<file path="config.mk">
export PLATFORM = asap7
export DESIGN_NAME = conv1d_tap_window
export DESIGN_NICKNAME = d
export VERILOG_FILES = /design/src/rtl/conv1d_tap_window.sv
export SDC_FILE = /design/constraint.sdc
export NUM_CORES = 1
export LEC_CHECK = 0
export BUFFER_PORTS_ARGS = -buffer_cell BUFx3_ASAP7_75t_R
export CAP_MARGIN = 5
export CORE_UTILIZATION = 54
export CORNER = BC
export CTS_BUF_LIST = BUFx16f_ASAP7_75t_R
export DETAILED_ROUTE_END_ITERATION = 16
export GPL_ROUTABILITY_DRIVEN = 0
export PLACE_DENSITY = 0.92
export SKIP_LAST_GASP = 1
export SYNTH_ARGS = -nofsm -noshare
export SYNTH_HDL_FRONTEND = slang
export SYNTH_SLANG_ARGS = --single-unit
</file>
<file path="constraint.sdc">
# times in ps, capacitances in fF
create_clock -name clk -period 170 [get_ports clk]
set_input_delay 25.5 -clock clk [delete_from_list [all_inputs] [get_ports clk]]
set_output_delay 25.5 -clock clk [all_outputs]
set_load 3 [all_outputs]
</file>
<file path="src/rtl/conv1d_tap_window.sv">
// conv1d_tap_window: 4-deep sliding sample window feeding the conv1d 4:1 tap
// mux. Each new full window is followed by a four-step tap sequence (sel 0..3)
// handed to the downstream serial MAC over a valid/ready handshake.
//
// Handshake semantics (both ports):
//   A transfer happens at a rising clk edge where valid and ready are both 1.
//   Upstream: in_ready is a pure function of state and never looks at in_valid.
//   Downstream: tap_valid, sel and the taps hold steady until a transfer.
module conv1d_tap_window #(
  parameter int N = 8
) (
  input  logic         clk,
  input  logic         rst_n,
  input  logic         clear,
  input  logic         in_valid,
  input  logic [N-1:0] in_data,
  output logic         in_ready,
  output logic [N-1:0] tap0,
  output logic [N-1:0] tap1,
  output logic [N-1:0] tap2,
  output logic [N-1:0] tap3,
  output logic [1:0]   sel,
  output logic         tap_valid,
  input  logic         tap_ready,
  output logic         tap_first,
  output logic         tap_last,
  output logic         window_full
);

  // Sequencer states. The state register is named 'state' so checkers can
  // bind to it directly.
  localparam logic [1:0] ST_FILL  = 2'd0;  // fewer than four samples held
  localparam logic [1:0] ST_READY = 2'd1;  // window full, waiting for a sample
  localparam logic [1:0] ST_SEQ   = 2'd2;  // stepping sel through 0..3

  logic [1:0] state;
  logic [2:0] count;
  logic       accept;
  logic       tap_hs;

  assign in_ready    = (state != ST_SEQ);
  assign accept      = in_valid && in_ready;
  assign tap_valid   = (state == ST_SEQ);
  assign tap_hs      = tap_valid && tap_ready;
  assign tap_first   = tap_valid && (sel == 2'd0);
  assign tap_last    = tap_valid && (sel == 2'd3);
  assign window_full = (count == 3'd4);

  // Sample shift register and saturating fill counter; clear wins over accept.
  always_ff @(posedge clk or negedge rst_n) begin
    if (!rst_n) begin
      tap0  <= '0;
      tap1  <= '0;
      tap2  <= '0;
      tap3  <= '0;
      count <= 3'd0;
    end else if (clear) begin
      tap0  <= '0;
      tap1  <= '0;
      tap2  <= '0;
      tap3  <= '0;
      count <= 3'd0;
    end else if (accept) begin
      tap3 <= tap2;
      tap2 <= tap1;
      tap1 <= tap0;
      tap0 <= in_data;
      if (count != 3'd4) begin
        count <= count + 3'd1;
      end
    end
  end

  // Sequencer: enter SEQ on the accept that completes (or refreshes) a full
  // window, step sel on each downstream transfer, leave after the sel==3 one.
  always_ff @(posedge clk or negedge rst_n) begin
    if (!rst_n) begin
      state <= ST_FILL;
      sel   <= 2'd0;
    end else if (clear) begin
      state <= ST_FILL;
      sel   <= 2'd0;
    end else begin
      case (state)
        ST_FILL: begin
          if (accept && (count == 3'd3)) begin
            state <= ST_SEQ;
            sel   <= 2'd0;
          end
        end
        ST_READY: begin
          if (accept) begin
            state <= ST_SEQ;
            sel   <= 2'd0;
          end
        end
        ST_SEQ: begin
          if (tap_hs) begin
            if (sel == 2'd3) begin
              state <= ST_READY;
              sel   <= 2'd0;
            end else begin
              sel <= sel + 2'd1;
            end
          end
        end
        default: begin
          state <= ST_FILL;
          sel   <= 2'd0;
        end
      endcase
    end
  end

endmodule

</file>
Yosys cells after proc, flatten, opt, wreduce, memory -nomap -nowiden. Cells that the tools add are included.

Flip-flop bits (word level): 39. Logic and storage cells: 55.

$add $sub $neg: 2. Equal/unequal tests: 11. Mux-type cells: 23. Reductions and logical operators: 12.

Operators with widths (number): $mux 8 (8); $mux 2 (10); $pmux 2 s3 (2); $mux 3 (3); $ne 3x3->1 const B (3); $ne 3x2->1 const B (2); $logic_and 1x1->1 (5); $eq 2x2->1 const B (2); $logic_not 2->1 (2); $reduce_and 4->1 (1); $reduce_bool 2->1 (2); $add 3x1->3 const B (1); $eq 3x2->1 const B (1); $eq 3x3->1 const B (1); $reduce_and 3->1 (1); $add 2x1->2 const B (1); $eq 2x1->1 const B (1); $ne 2x2->1 const B (1); $reduce_and 2->1 (1).

Depth between registers and ports, before layout. Gate-level depths: netlist of run 1.

Depth in word-level cells: 6. Mapped depth: 6.

Least setup slack after synthesis of run 1. No wires, ideal clock.

Path type: register to register. Start: reg state[1]. End: reg count[2]. Arrival time: 145.8 ps. Setup slack: 9.6 ps. Stages on the path, launching flop included: 7. Period minus slack after synthesis: 160.4 ps. Cell sequence: DFFASRHQNx1 > INVx3 > AO21x1 > BUFx6f > BUFx12f > OA31x2 > OA21x2.

Word-level cells in the longest chain between the ends: 4.

RTL lines: start: declaration (RTL line 36) `logic [1:0] state;`; start signal: assignment (RTL line 78) `state <= ST_FILL;`; start signal: assignment (RTL line 81) `state <= ST_FILL;`; start signal: assignment (RTL line 87) `state <= ST_SEQ;`; $ne 2x2->1 (RTL line 41) `assign in_ready = (state != ST_SEQ);`; $logic_and 1x1->1 (RTL line 42) `assign accept = in_valid && in_ready;`; $reduce_bool 2->1 (no line); $reduce_and 2->1 (no line); end signal: assignment (RTL line 69) `count <= count + 3'd1;`; end: declaration (RTL line 37) `logic [2:0] count;`.

No other way between the ends. A chain may end at the register's enable or synchronous reset.

Worst setup path in the final report of run 1.
Start: reg state[1]. End: out tap_last.

Word-level cells in the longest chain between the ends: 2.

RTL lines: $eq 2x2->1 (RTL line 43) `assign tap_valid = (state == ST_SEQ);`; $logic_and 1x1->1 (RTL line 46) `assign tap_last = tap_valid && (sel == 2'd3);`; end: declaration (RTL line 26) `output logic tap_last,`.

No other way between the ends.

==> results of run 1 <==
-- final cells by class --
cell class              instances  share of cell area (%)
clock buffers                   5                    4.20
clock inverters                 3                   0.497
inverters                      42                    4.97
multi-input cells             101                    27.4
flip-flops and latches         39                    38.8
well taps                      52                    3.98
tie cells                      39                    4.47
repair buffers                 65                    15.7
-- registers in the layout, summed over array words and instances (netlist names) --
register  cells
count         3
sel           2
state         2
tap0          8
tap1          8
tap2          8
tap3          8
-- cells in the mapped netlist, types with 2 or more instances --
cell / n
OR3x1: 9
OR5x1: 2
OAI21x1: 2
AOI211x1: 2
NOR2x1: 3
BUFx6f: 4
AO21x1: 2
BUFx2: 7
BUFx12f: 2
OA211x2: 35
DFFASRHQNx1: 39
NAND2x1: 34
INVx1: 40
AOI21x1: 2
AND3x1: 6
-- where the power goes --
part           switching (mW)  internal, mW
registers              0.0213         0.261
clock network           0.144         0.274
logic                  0.0980        0.0838
total                   0.263         0.619
-- logic make-up after synthesis --
kind of cell	Yosys count	synth area share, %
AND/OR/NAND/NOR	56	17.3
flip-flops	39	51.1
buffers and inverters	57	12.8
other	1	0.151
AO/OA/AOI/OAI	45	18.6
-- metal layers --
metal	vias up	global-route usage [%]	wire, um
M4	30	4.08	67
M2	1119	17.6	187
M1	795	-	-
M7	-	0	0
M5	0	3.87	29
M6	0	0	0
M3	154	15.0	260
-- metrics by stage --
step | setup slack (ps) | utilization, %
final | -4.87 | 74.5
after global routing | -8.27 | 74.5
after CTS | -2.84 | 74.2
after detailed placement | 11.2 | 69.8
after global placement | 13.9 | 69.8
after floorplan | 9.60 | -
-- timing repair --
action,4_1_cts,5_1_grt
endpoints found under the hold margin,0,0
endpoints found under the setup margin,1,4
setup buffers,4,1
gates resized for setup,4,1
-- final timing paths --
path	from	end	slack [ps]
max	state[1]	tap_last	-5
max reg2reg	state[1]	tap1[3]	5
min in group clk	clear	state[1]	5
max in group asynchronous	rst_n	tap3[4]	144
min reg2reg	tap1[4]	tap2[4]	59
min	rst_n	sel[1]	4
==> summary.txt, run 1 <==
Kind of end point of the critical path: output pin
Slowest stage delay, CP: 48 ps
Main synth FF type: DFFASRHQNx1
Hold Violations, Final: 0
Vias: 2,098
# placed instances: 333
Initial DRC count: 59
Top cell by count, worst path: BUFx3
PortBufs: 51
CTS tree: built
Result of the run: finished with violations
Total CTS buffers: 5
Power density cells: 23,100 nW/um^2
Pwr Total: 0.882 mW
Die area: 86.8 um^2
Unrepaired setup endpoints after global routing: yes
Worst-Margin Slew: 92.0 ps
Io pins: 52
Rel. slew slack: 71.2%
Async set-reset flop share out of synthesis: 100%
Post-Syn Instances: 198
Yosys cell types: 24
Share of the synthesized area in the top cell type: 51.1%
Clk_skew: 1.99 ps
Slew Limit Fails: 0
DRT Pass-1 Iters: 2
Worst path depth: 5
Clock transition at the registers of the reported paths: 8 ps
Crit path buf inv count: 4
Placed Area: 35.7 um^2
Worst vdd ir: 7.94 mV
P_leak: 19.8 nW
Top Family by Delay on Critical Path: buffers and inverters
Setup_tns: -9.67 ps
H-tree Lvls: 2
Post-route ant nets: 0
Gr usage total: 8.17%
Min Tclk post-route: 175 ps
Dominant cells by area after synthesis: DFFASRHQNx1 51%, OA211x2 14%, NAND2x1 10%
Worst reg2reg path depth: 5
Hold-fix buffers at CTS: 0
Row count: 26
Most frequent cells in the layout: 60 x BUFx3, 39 x INVx1, 39 x DFFASRHQNx1, 39 x TIEHIx1, 35 x OA211x2
Layout cell share with drive strength beyond 1: 39.1%
Vias in the first global route: 1,992
Vias per cell: 6.06
Largest net degree at the start of global routing: 40
Failing checks: negative setup slack
Clk sink count: 39
WP data required: 145 ps
GR Overflow Total: 0
Die W: 9.32 um
Root buffer cell: BUFx16f
Avg Cell Area, Syn: 0.146 um^2
Worst endpoint data arrival time: 149 ps
Sequential area share after synthesis: 51.1%
Critical path class: flip-flop to output pin
Area growth syn-to-layout: 31.9%
Filler Cell Count: 256
Largest fanout on the critical path: 3
Total Wirelength: 544 um
Clk buf depth: 2
Hold Crit Class: primary input to async pin
DRC Markers: 0
First-pass GRT wire length: 897 um
Commonest non-fill, non-tap cell in the layout: BUFx3
Final setup viols: 2
Fin area: 38.1 um^2
Max-cap viol count: 0
WL per Instance: 1.57 um
Footprint of the multi-input gates: 10.5 um^2
Starting density of the core: 56.5%
Final antenna diode count: 0
Setup slack after layout: -4.87 ps
Clk Latency, worst-skew pair: 33 ps
Std-Cell Core Area: 51.2 um^2
Reg area: 14.8 um^2
Tcrit/Tclk final: 103%
Non-Filler Instances: 346
Fmax: 5720 MHz
Slowest cell on crit path: DFFASRHQNx1
Die Height: 9.32 um
Flop and latch count out of synthesis: 39
Placed wire-length estimate: 384 um
Fin Hold WS: 3.79 ps
Layout Nets: 306
Startpoint Class: flip-flop
Critical Path, Cell by Cell: INVx3, BUFx6f, BUFx3, AND3x1, BUFx3
Synthesis warning total: 1
Cell accounting for the most synthesized area: DFFASRHQNx1
Synthesized cell area: 28.9 um^2
No activity file was read; power rests on OpenSTA's default activity.
==> run 2: changes to the inputs <==
Settings changed: CTS_CLUSTER_DIAMETER set to 15, REMOVE_ABC_BUFFERS set to 1.
==> run 2 against run 1 <==
The flow still finishes with violations (negative setup slack); fmax down 0.30%; die area unchanged; worst hold slack better by 2.0 ps; utilization down 0.77 points; flip-flop and latch count unchanged; clock skew up 0.50 ps; critical path depth up 1; final area down 1.0%; setup slack worse by 0.53 ps; via count down 0.19%; largest power group unchanged.
==> summary.txt, run 2 (synthesis results as in run 1) <==
Result of the run: finished with violations
Failing checks: negative setup slack
Hold Violations, Final: 0 (unchanged)
Die W: 9.32 um (unchanged)
Pwr Total: 0.872 mW (-1.2%)
Area growth syn-to-layout: 30.5%
Worst-Margin Slew: 83.6 ps (-8.36 ps)
Vias: 2,094 (-0.19%)
Layout cell share with drive strength beyond 1: 37.9% (-1.2 points)
Kind of end point of the critical path: output pin
Std-Cell Core Area: 51.2 um^2 (unchanged)
Most frequent cells in the layout: 58 x BUFx3, 40 x INVx1, 39 x DFFASRHQNx1, 39 x TIEHIx1, 35 x OA211x2
DR WL M3: 261 um (+0.38%)
Io pins: 52 (unchanged)
Final setup viols: 2 (unchanged)
Commonest non-fill, non-tap cell in the layout: BUFx3
Root buffer cell: BUFx16f
Fmax: 5700 MHz (-0.30%)
DRC Markers: 0 (unchanged)
Critical path class: flip-flop to output pin
Hold Crit Class: primary input to async pin
DRT Pass-1 Iters: 2 (unchanged)
Gr usage total: 7.68% (-0.49 points)
DR WL M4: 51 um (-24%)
M2 WL: 175 um (-6.4%)
Total CTS buffers: 5 (unchanged)
Clk buf depth: 2 (unchanged)
First-pass GRT wire length: 869 um (-3.1%)
Worst reg2reg path depth: 6 (+1)
Layout Nets: 303 (-0.98%)
Placed Area: 35.5 um^2 (-0.49%)
Slew Limit Fails: 0 (unchanged)
Vias in the first global route: 1,974 (-0.90%)
Tcrit/Tclk final: 103% (+0.31 points)
CTS tree: built
Power density cells: 23,100 nW/um^2 (-0.12%)
Max-cap viol count: 0 (unchanged)
Worst endpoint data arrival time: 150 ps (about the same)
Row count: 26 (unchanged)
Filler Cell Count: 234 (-8.6%)
Post-route ant nets: 0 (unchanged)
Non-Filler Instances: 342 (-1.2%)
WP data required: 145 ps (about the same)
PortBufs: 51 (unchanged)
Unrepaired setup endpoints after global routing: yes
# placed instances: 331 (-0.60%)
Initial DRC count: 82 (+39%)
Vias per cell: 6.12 (+0.98%)
Startpoint Class: flip-flop
WL per Instance: 1.51 um (-3.7%)
Reg2reg setup slack: 7 ps (about the same)
Clk Latency, worst-skew pair: 31 ps (about the same)
Min Tclk post-route: 175 ps (+0.531 ps)
Placed wire-length estimate: 374 um (-2.5%)
Total Wirelength: 518 um (-4.8%)
GR Overflow Total: 0 (unchanged)
Dpl ws: 10.7 ps (-0.404 ps)
Clk sink count: 39 (unchanged)
Setup slack after layout: -5.40 ps (-0.531 ps)
Final antenna diode count: 0 (unchanged)
Rel. slew slack: 73.9% (+2.6 points)
Largest fanout on the critical path: 4 (+1)
Largest net degree at the start of global routing: 40 (unchanged)
Fin area: 37.7 um^2 (-1.0%)
Starting density of the core: 56.5% (unchanged)
Clk_skew: 2.49 ps (+0.503 ps)
Clock transition at the registers of the reported paths: 8 ps (about the same)
H-tree Lvls: 2 (unchanged)
Die area: 86.8 um^2 (unchanged)
Setup_tns: -9.60 ps (+0.0652 ps)
Die Height: 9.32 um (unchanged)
Worst vdd ir: 7.62 mV (-4.0%)
P_leak: 19.4 nW (-2.5%)
==> run 2: cell count changes in the layout (fill, tap and decap cells not counted) <==
cell,before,now
INVx1,39,40
INVx2,4,2
BUFx6f,5,4
BUFx3,60,58
==> run 2: path summary, 6_finish.rpt <==
| check | start | endpoint |
|---|---|---|
| setup / recovery | state[1] | tap_first |
| hold / removal | rst_n | tap0[3] |
| setup reg to reg | state[1] | state[1] |
| hold reg to reg | tap1[3] | tap2[3] |
| max in group asynchronous | rst_n | sel[0] |
| min in group clk | clear | count[0] |
==> run 2: what timing repair did <==
action                     4_1_cts  5_1_grt
pin swaps                        0        0
setup endpoints to repair        2        3
setup buffers                    3        1
hold buffers                     0        0
resized for setup                4        0
==> run 2: layer usage <==
layer / vias to the layer above / global-route usage, % / share of wire (%)
M1: 788 / - / -
M2: 1136 / 15.9 / 34
M3: 135 / 15.3 / 50
M4: 35 / 3.19 / 9.8
M5: 0 / 3.43 / 5.6
M6: 0 / 0 / 0
M7: - / 0 / 0
==> run 2: critical path: stages, from the launching register on <==
cell,delay (ps)
DFFASRHQNx1,48
INVx3,9
BUFx6f,14
NAND2x2,7
INVx2,7
AND3x1,18
BUFx3,15
==> run 2: stage by stage <==
| stage | hold slack (ps) | utilization (%) |
|---|---|---|
| floorplan | 8.60 | - |
| global placement | 39.1 | 69.5 |
| detailed placement | 39.6 | 69.5 |
| CTS | 6.76 | 73.6 |
| global route | 5.67 | 73.8 |
| finish | 5.78 | 73.8 |
==> run 2: layout make-up <==
type | count | area, um^2 | share of cell area [%]
Sequential cell | 39 | 14.8 | 39.2
Multi-Input combinational cell | 101 | 10.5 | 27.7
Timing Repair Buffer | 62 | 5.66 | 15.0
Inverter | 42 | 1.90 | 5.02
Tie cell | 39 | 1.71 | 4.52
Clock buffer | 5 | 1.60 | 4.25
Tap cell | 52 | 1.52 | 4.02
Clock inverter | 2 | 0.117 | 0.309
==> run 2: report_power, final <==
group / leakage [nW] / internal, mW / switching [mW]
logic: 13.5 / 0.0831 / 0.0985
registers: 4.16 / 0.262 / 0.0199
clock network: 1.70 / 0.272 / 0.137
==> run 3: changes to the inputs <==
Settings changed: HOLD_SLACK_MARGIN set to 12.0, MAX_ROUTING_LAYER set to M5.
==> run 3 against run 2 <==
The run still ends with negative setup slack unresolved; combinational power about the same; cell count increased by 0.88%; sequential share of layout area decreased by 0.23 points; final area increased by 0.58%; clock power about the same; critical path depth unchanged; count of clock-buffer cells in the layout unchanged; clock skew decreased by 0.099 ps; first-iteration DRC count decreased by 57%; register-to-register slack got worse by 4 ps; largest power group unchanged.
==> summary.txt, run 3 (synthesis results as in run 1) <==
Result of the run: finished with violations
Failing checks: negative setup slack
Root buffer cell: BUFx16f
Io pins: 52 (unchanged)
DRT Pass-1 Iters: 4 (+2)
Critical R2R Capture: tap1[2]
Starting density of the core: 56.5% (unchanged)
Non-Filler Instances: 345 (+0.88%)
Rel. slew slack: 72.9% (-0.93 points)
Reg-to-reg critical path startpoint: state[0]
M3 usage: 14.7% (-0.58 points)
Hold Crit Class: primary input to flip-flop
Kind of end point of the critical path: output pin
Layout Nets: 306 (+0.99%)
Vias in the first global route: 1,929 (-2.3%)
CTS tree: built
Sequential fraction of design power: 32.3% (about the same)
Switch Pwr: 0.254 mW (-0.80%)
Clock share of power: 46.6% (-0.3 points)
GR Overflow Total: 0 (unchanged)
Critical path class: flip-flop to output pin
Vias per cell: 6.01 (-1.9%)
Die W: 9.32 um (unchanged)
Most frequent cells in the layout: 58 x BUFx3, 40 x INVx1, 39 x DFFASRHQNx1, 39 x TIEHIx1, 35 x OA211x2
WP data required: 145 ps (about the same)
Hold Violations, Final: 0 (unchanged)
Initial DRC count: 35 (-57%)
Slowest cell on crit path: DFFASRHQNx1
Std-Cell Core Area: 51.2 um^2 (unchanged)
# placed instances: 331 (unchanged)
Clk sink count: 39 (unchanged)
First-pass GRT wire length: 857 um (-1.4%)
Global route hottest layer: M2
Setup crit end: tap_first
Comb power frac: 21.0% (+0.2 points)
Total Wirelength: 517 um (-0.19%)
Power density cells: 22,900 nW/um^2 (-0.68%)
Startpoint Class: flip-flop
Layout cell share with drive strength beyond 1: 38.6% (+0.64 points)
Final setup viols: 2 (unchanged)
Die Height: 9.32 um (unchanged)
Vias: 2,072 (-1.1%)
P_leak: 19.5 nW (+0.67%)
Worst vdd ir: 12.0 mV (+57%)
Worst reg2reg path depth: 4 (-2)
Pwr Total: 0.871 mW (-0.10%)
Max-cap viol count: 0 (unchanged)
Die area: 86.8 um^2 (unchanged)
Placed wire-length estimate: 370 um (-1.2%)
Dpl ws: 11.2 ps (+0.408 ps)
Fin Hold WS: 13.5 ps (+7.76 ps)
Min Tclk post-route: 177 ps (+1.52 ps)
Worst endpoint data arrival time: 151 ps (+2 ps)
Switching Fraction: 29.1% (-0.21 points)
Placed Area: 35.5 um^2 (unchanged)
Final core utilization: 74.2% (+0.43 points)
Setup_tns: -11.2 ps (-1.58 ps)
Gr usage total: 9.92% (+2.2 points)
Final antenna diode count: 0 (unchanged)
Fin area: 38.0 um^2 (+0.58%)
M4 usage: 2.34% (-0.84 points)
Row count: 26 (unchanged)
Unrepaired setup endpoints after global routing: yes
Total CTS buffers: 5 (unchanged)
WL per Instance: 1.50 um (-1.1%)
Area growth syn-to-layout: 31.2%
DRC Markers: 0 (unchanged)
Fmax: 5650 MHz (-0.86%)
Internal power: 0.617 mW (+0.19%)
Setup slack after layout: -6.92 ps (-1.52 ps)
PortBufs: 51 (unchanged)
Worst-Margin Slew: 86.6 ps (+2.97 ps)
M2 GRT Util: 16.4% (+0.53 points)
Clk Latency, worst-skew pair: 31 ps (about the same)
Critical Path, Cell by Cell: INVx3, BUFx6f, NAND2x2, INVx2, AND3x1, BUFx3
Post-route ant nets: 0 (unchanged)
Filler Cell Count: 231 (-1.3%)
Tcrit/Tclk final: 104% (+0.89 points)
Largest fanout on the critical path: 3 (-1)
Clk buf depth: 2 (unchanged)
Slew Limit Fails: 0 (unchanged)
H-tree Lvls: 2 (unchanged)
Critical Path Source: state[1]
Slowest stage delay, CP: 48 ps (about the same)
Commonest non-fill, non-tap cell in the layout: BUFx3
Clock transition at the registers of the reported paths: 8 ps (about the same)
Largest net degree at the start of global routing: 40 (unchanged)
Reg2reg setup slack: 2 ps (-4 ps)
Clk_skew: 2.39 ps (-0.0986 ps)
-- run 3: cell types whose count changed in the layout (fill, tap and decap cells not counted) --
cell   change
BUFx2      +3
-- run 3: power groups by stage --
stage	Combinational (mW)	Sequential (mW)	Clock, mW
6_report	0.183	0.282	0.406
3_5_place_dp	0.178	0.285	0
3_3_place_gp	0.177	0.284	0
5_1_grt	0.192	0.283	0.418
2_1_floorplan	0.121	0.284	0
4_1_cts	0.183	0.282	0.408
-- run 3: worst min path at each step --
stage	from	to	cells after the start
after floorplan	rst_n	count[0]	0
after global routing	in_data[7]	tap0[7]	2
final	in_data[6]	tap0[6]	2
after CTS	in_data[7]	tap0[7]	2
after detailed placement	clear	state[1]	2
after global placement	clear	state[1]	2
-- run 3: metal layers --
| metal | vias to the layer above | wire length [um] |
|---|---|---|
| M3 | 117 | 259 |
| M4 | 36 | 42 |
| M2 | 1125 | 184 |
| M5 | 0 | 31 |
| M7 | - | 0 |
| M1 | 794 | - |
| M6 | 0 | 0 |
-- run 3: repair_timing --
action,in CTS,in global routing
cloned,0,0
resized for setup,4,0
setup endpoints to repair,3,2
hold buffers,3,0
setup buffers,3,1
endpoints found under the hold margin,42,0
-- run 3: critical path: cells and delay by family (launching register included) --
kind,cells,cell delay [ps]
buf+inv,4,45
simple gates,2,25
flops,1,48
-- run 3: cell type report --
type / count / area [um^2] / area share [%]
well taps: 52 / 1.52 / 3.99
clock buffers: 5 / 1.60 / 4.22
multi-input cells: 101 / 10.5 / 27.6
repair buffers: 65 / 5.88 / 15.5
clock inverters: 2 / 0.117 / 0.307
inverters: 42 / 1.90 / 4.99
tie cells: 39 / 1.71 / 4.49
flip-flops and latches: 39 / 14.8 / 38.9
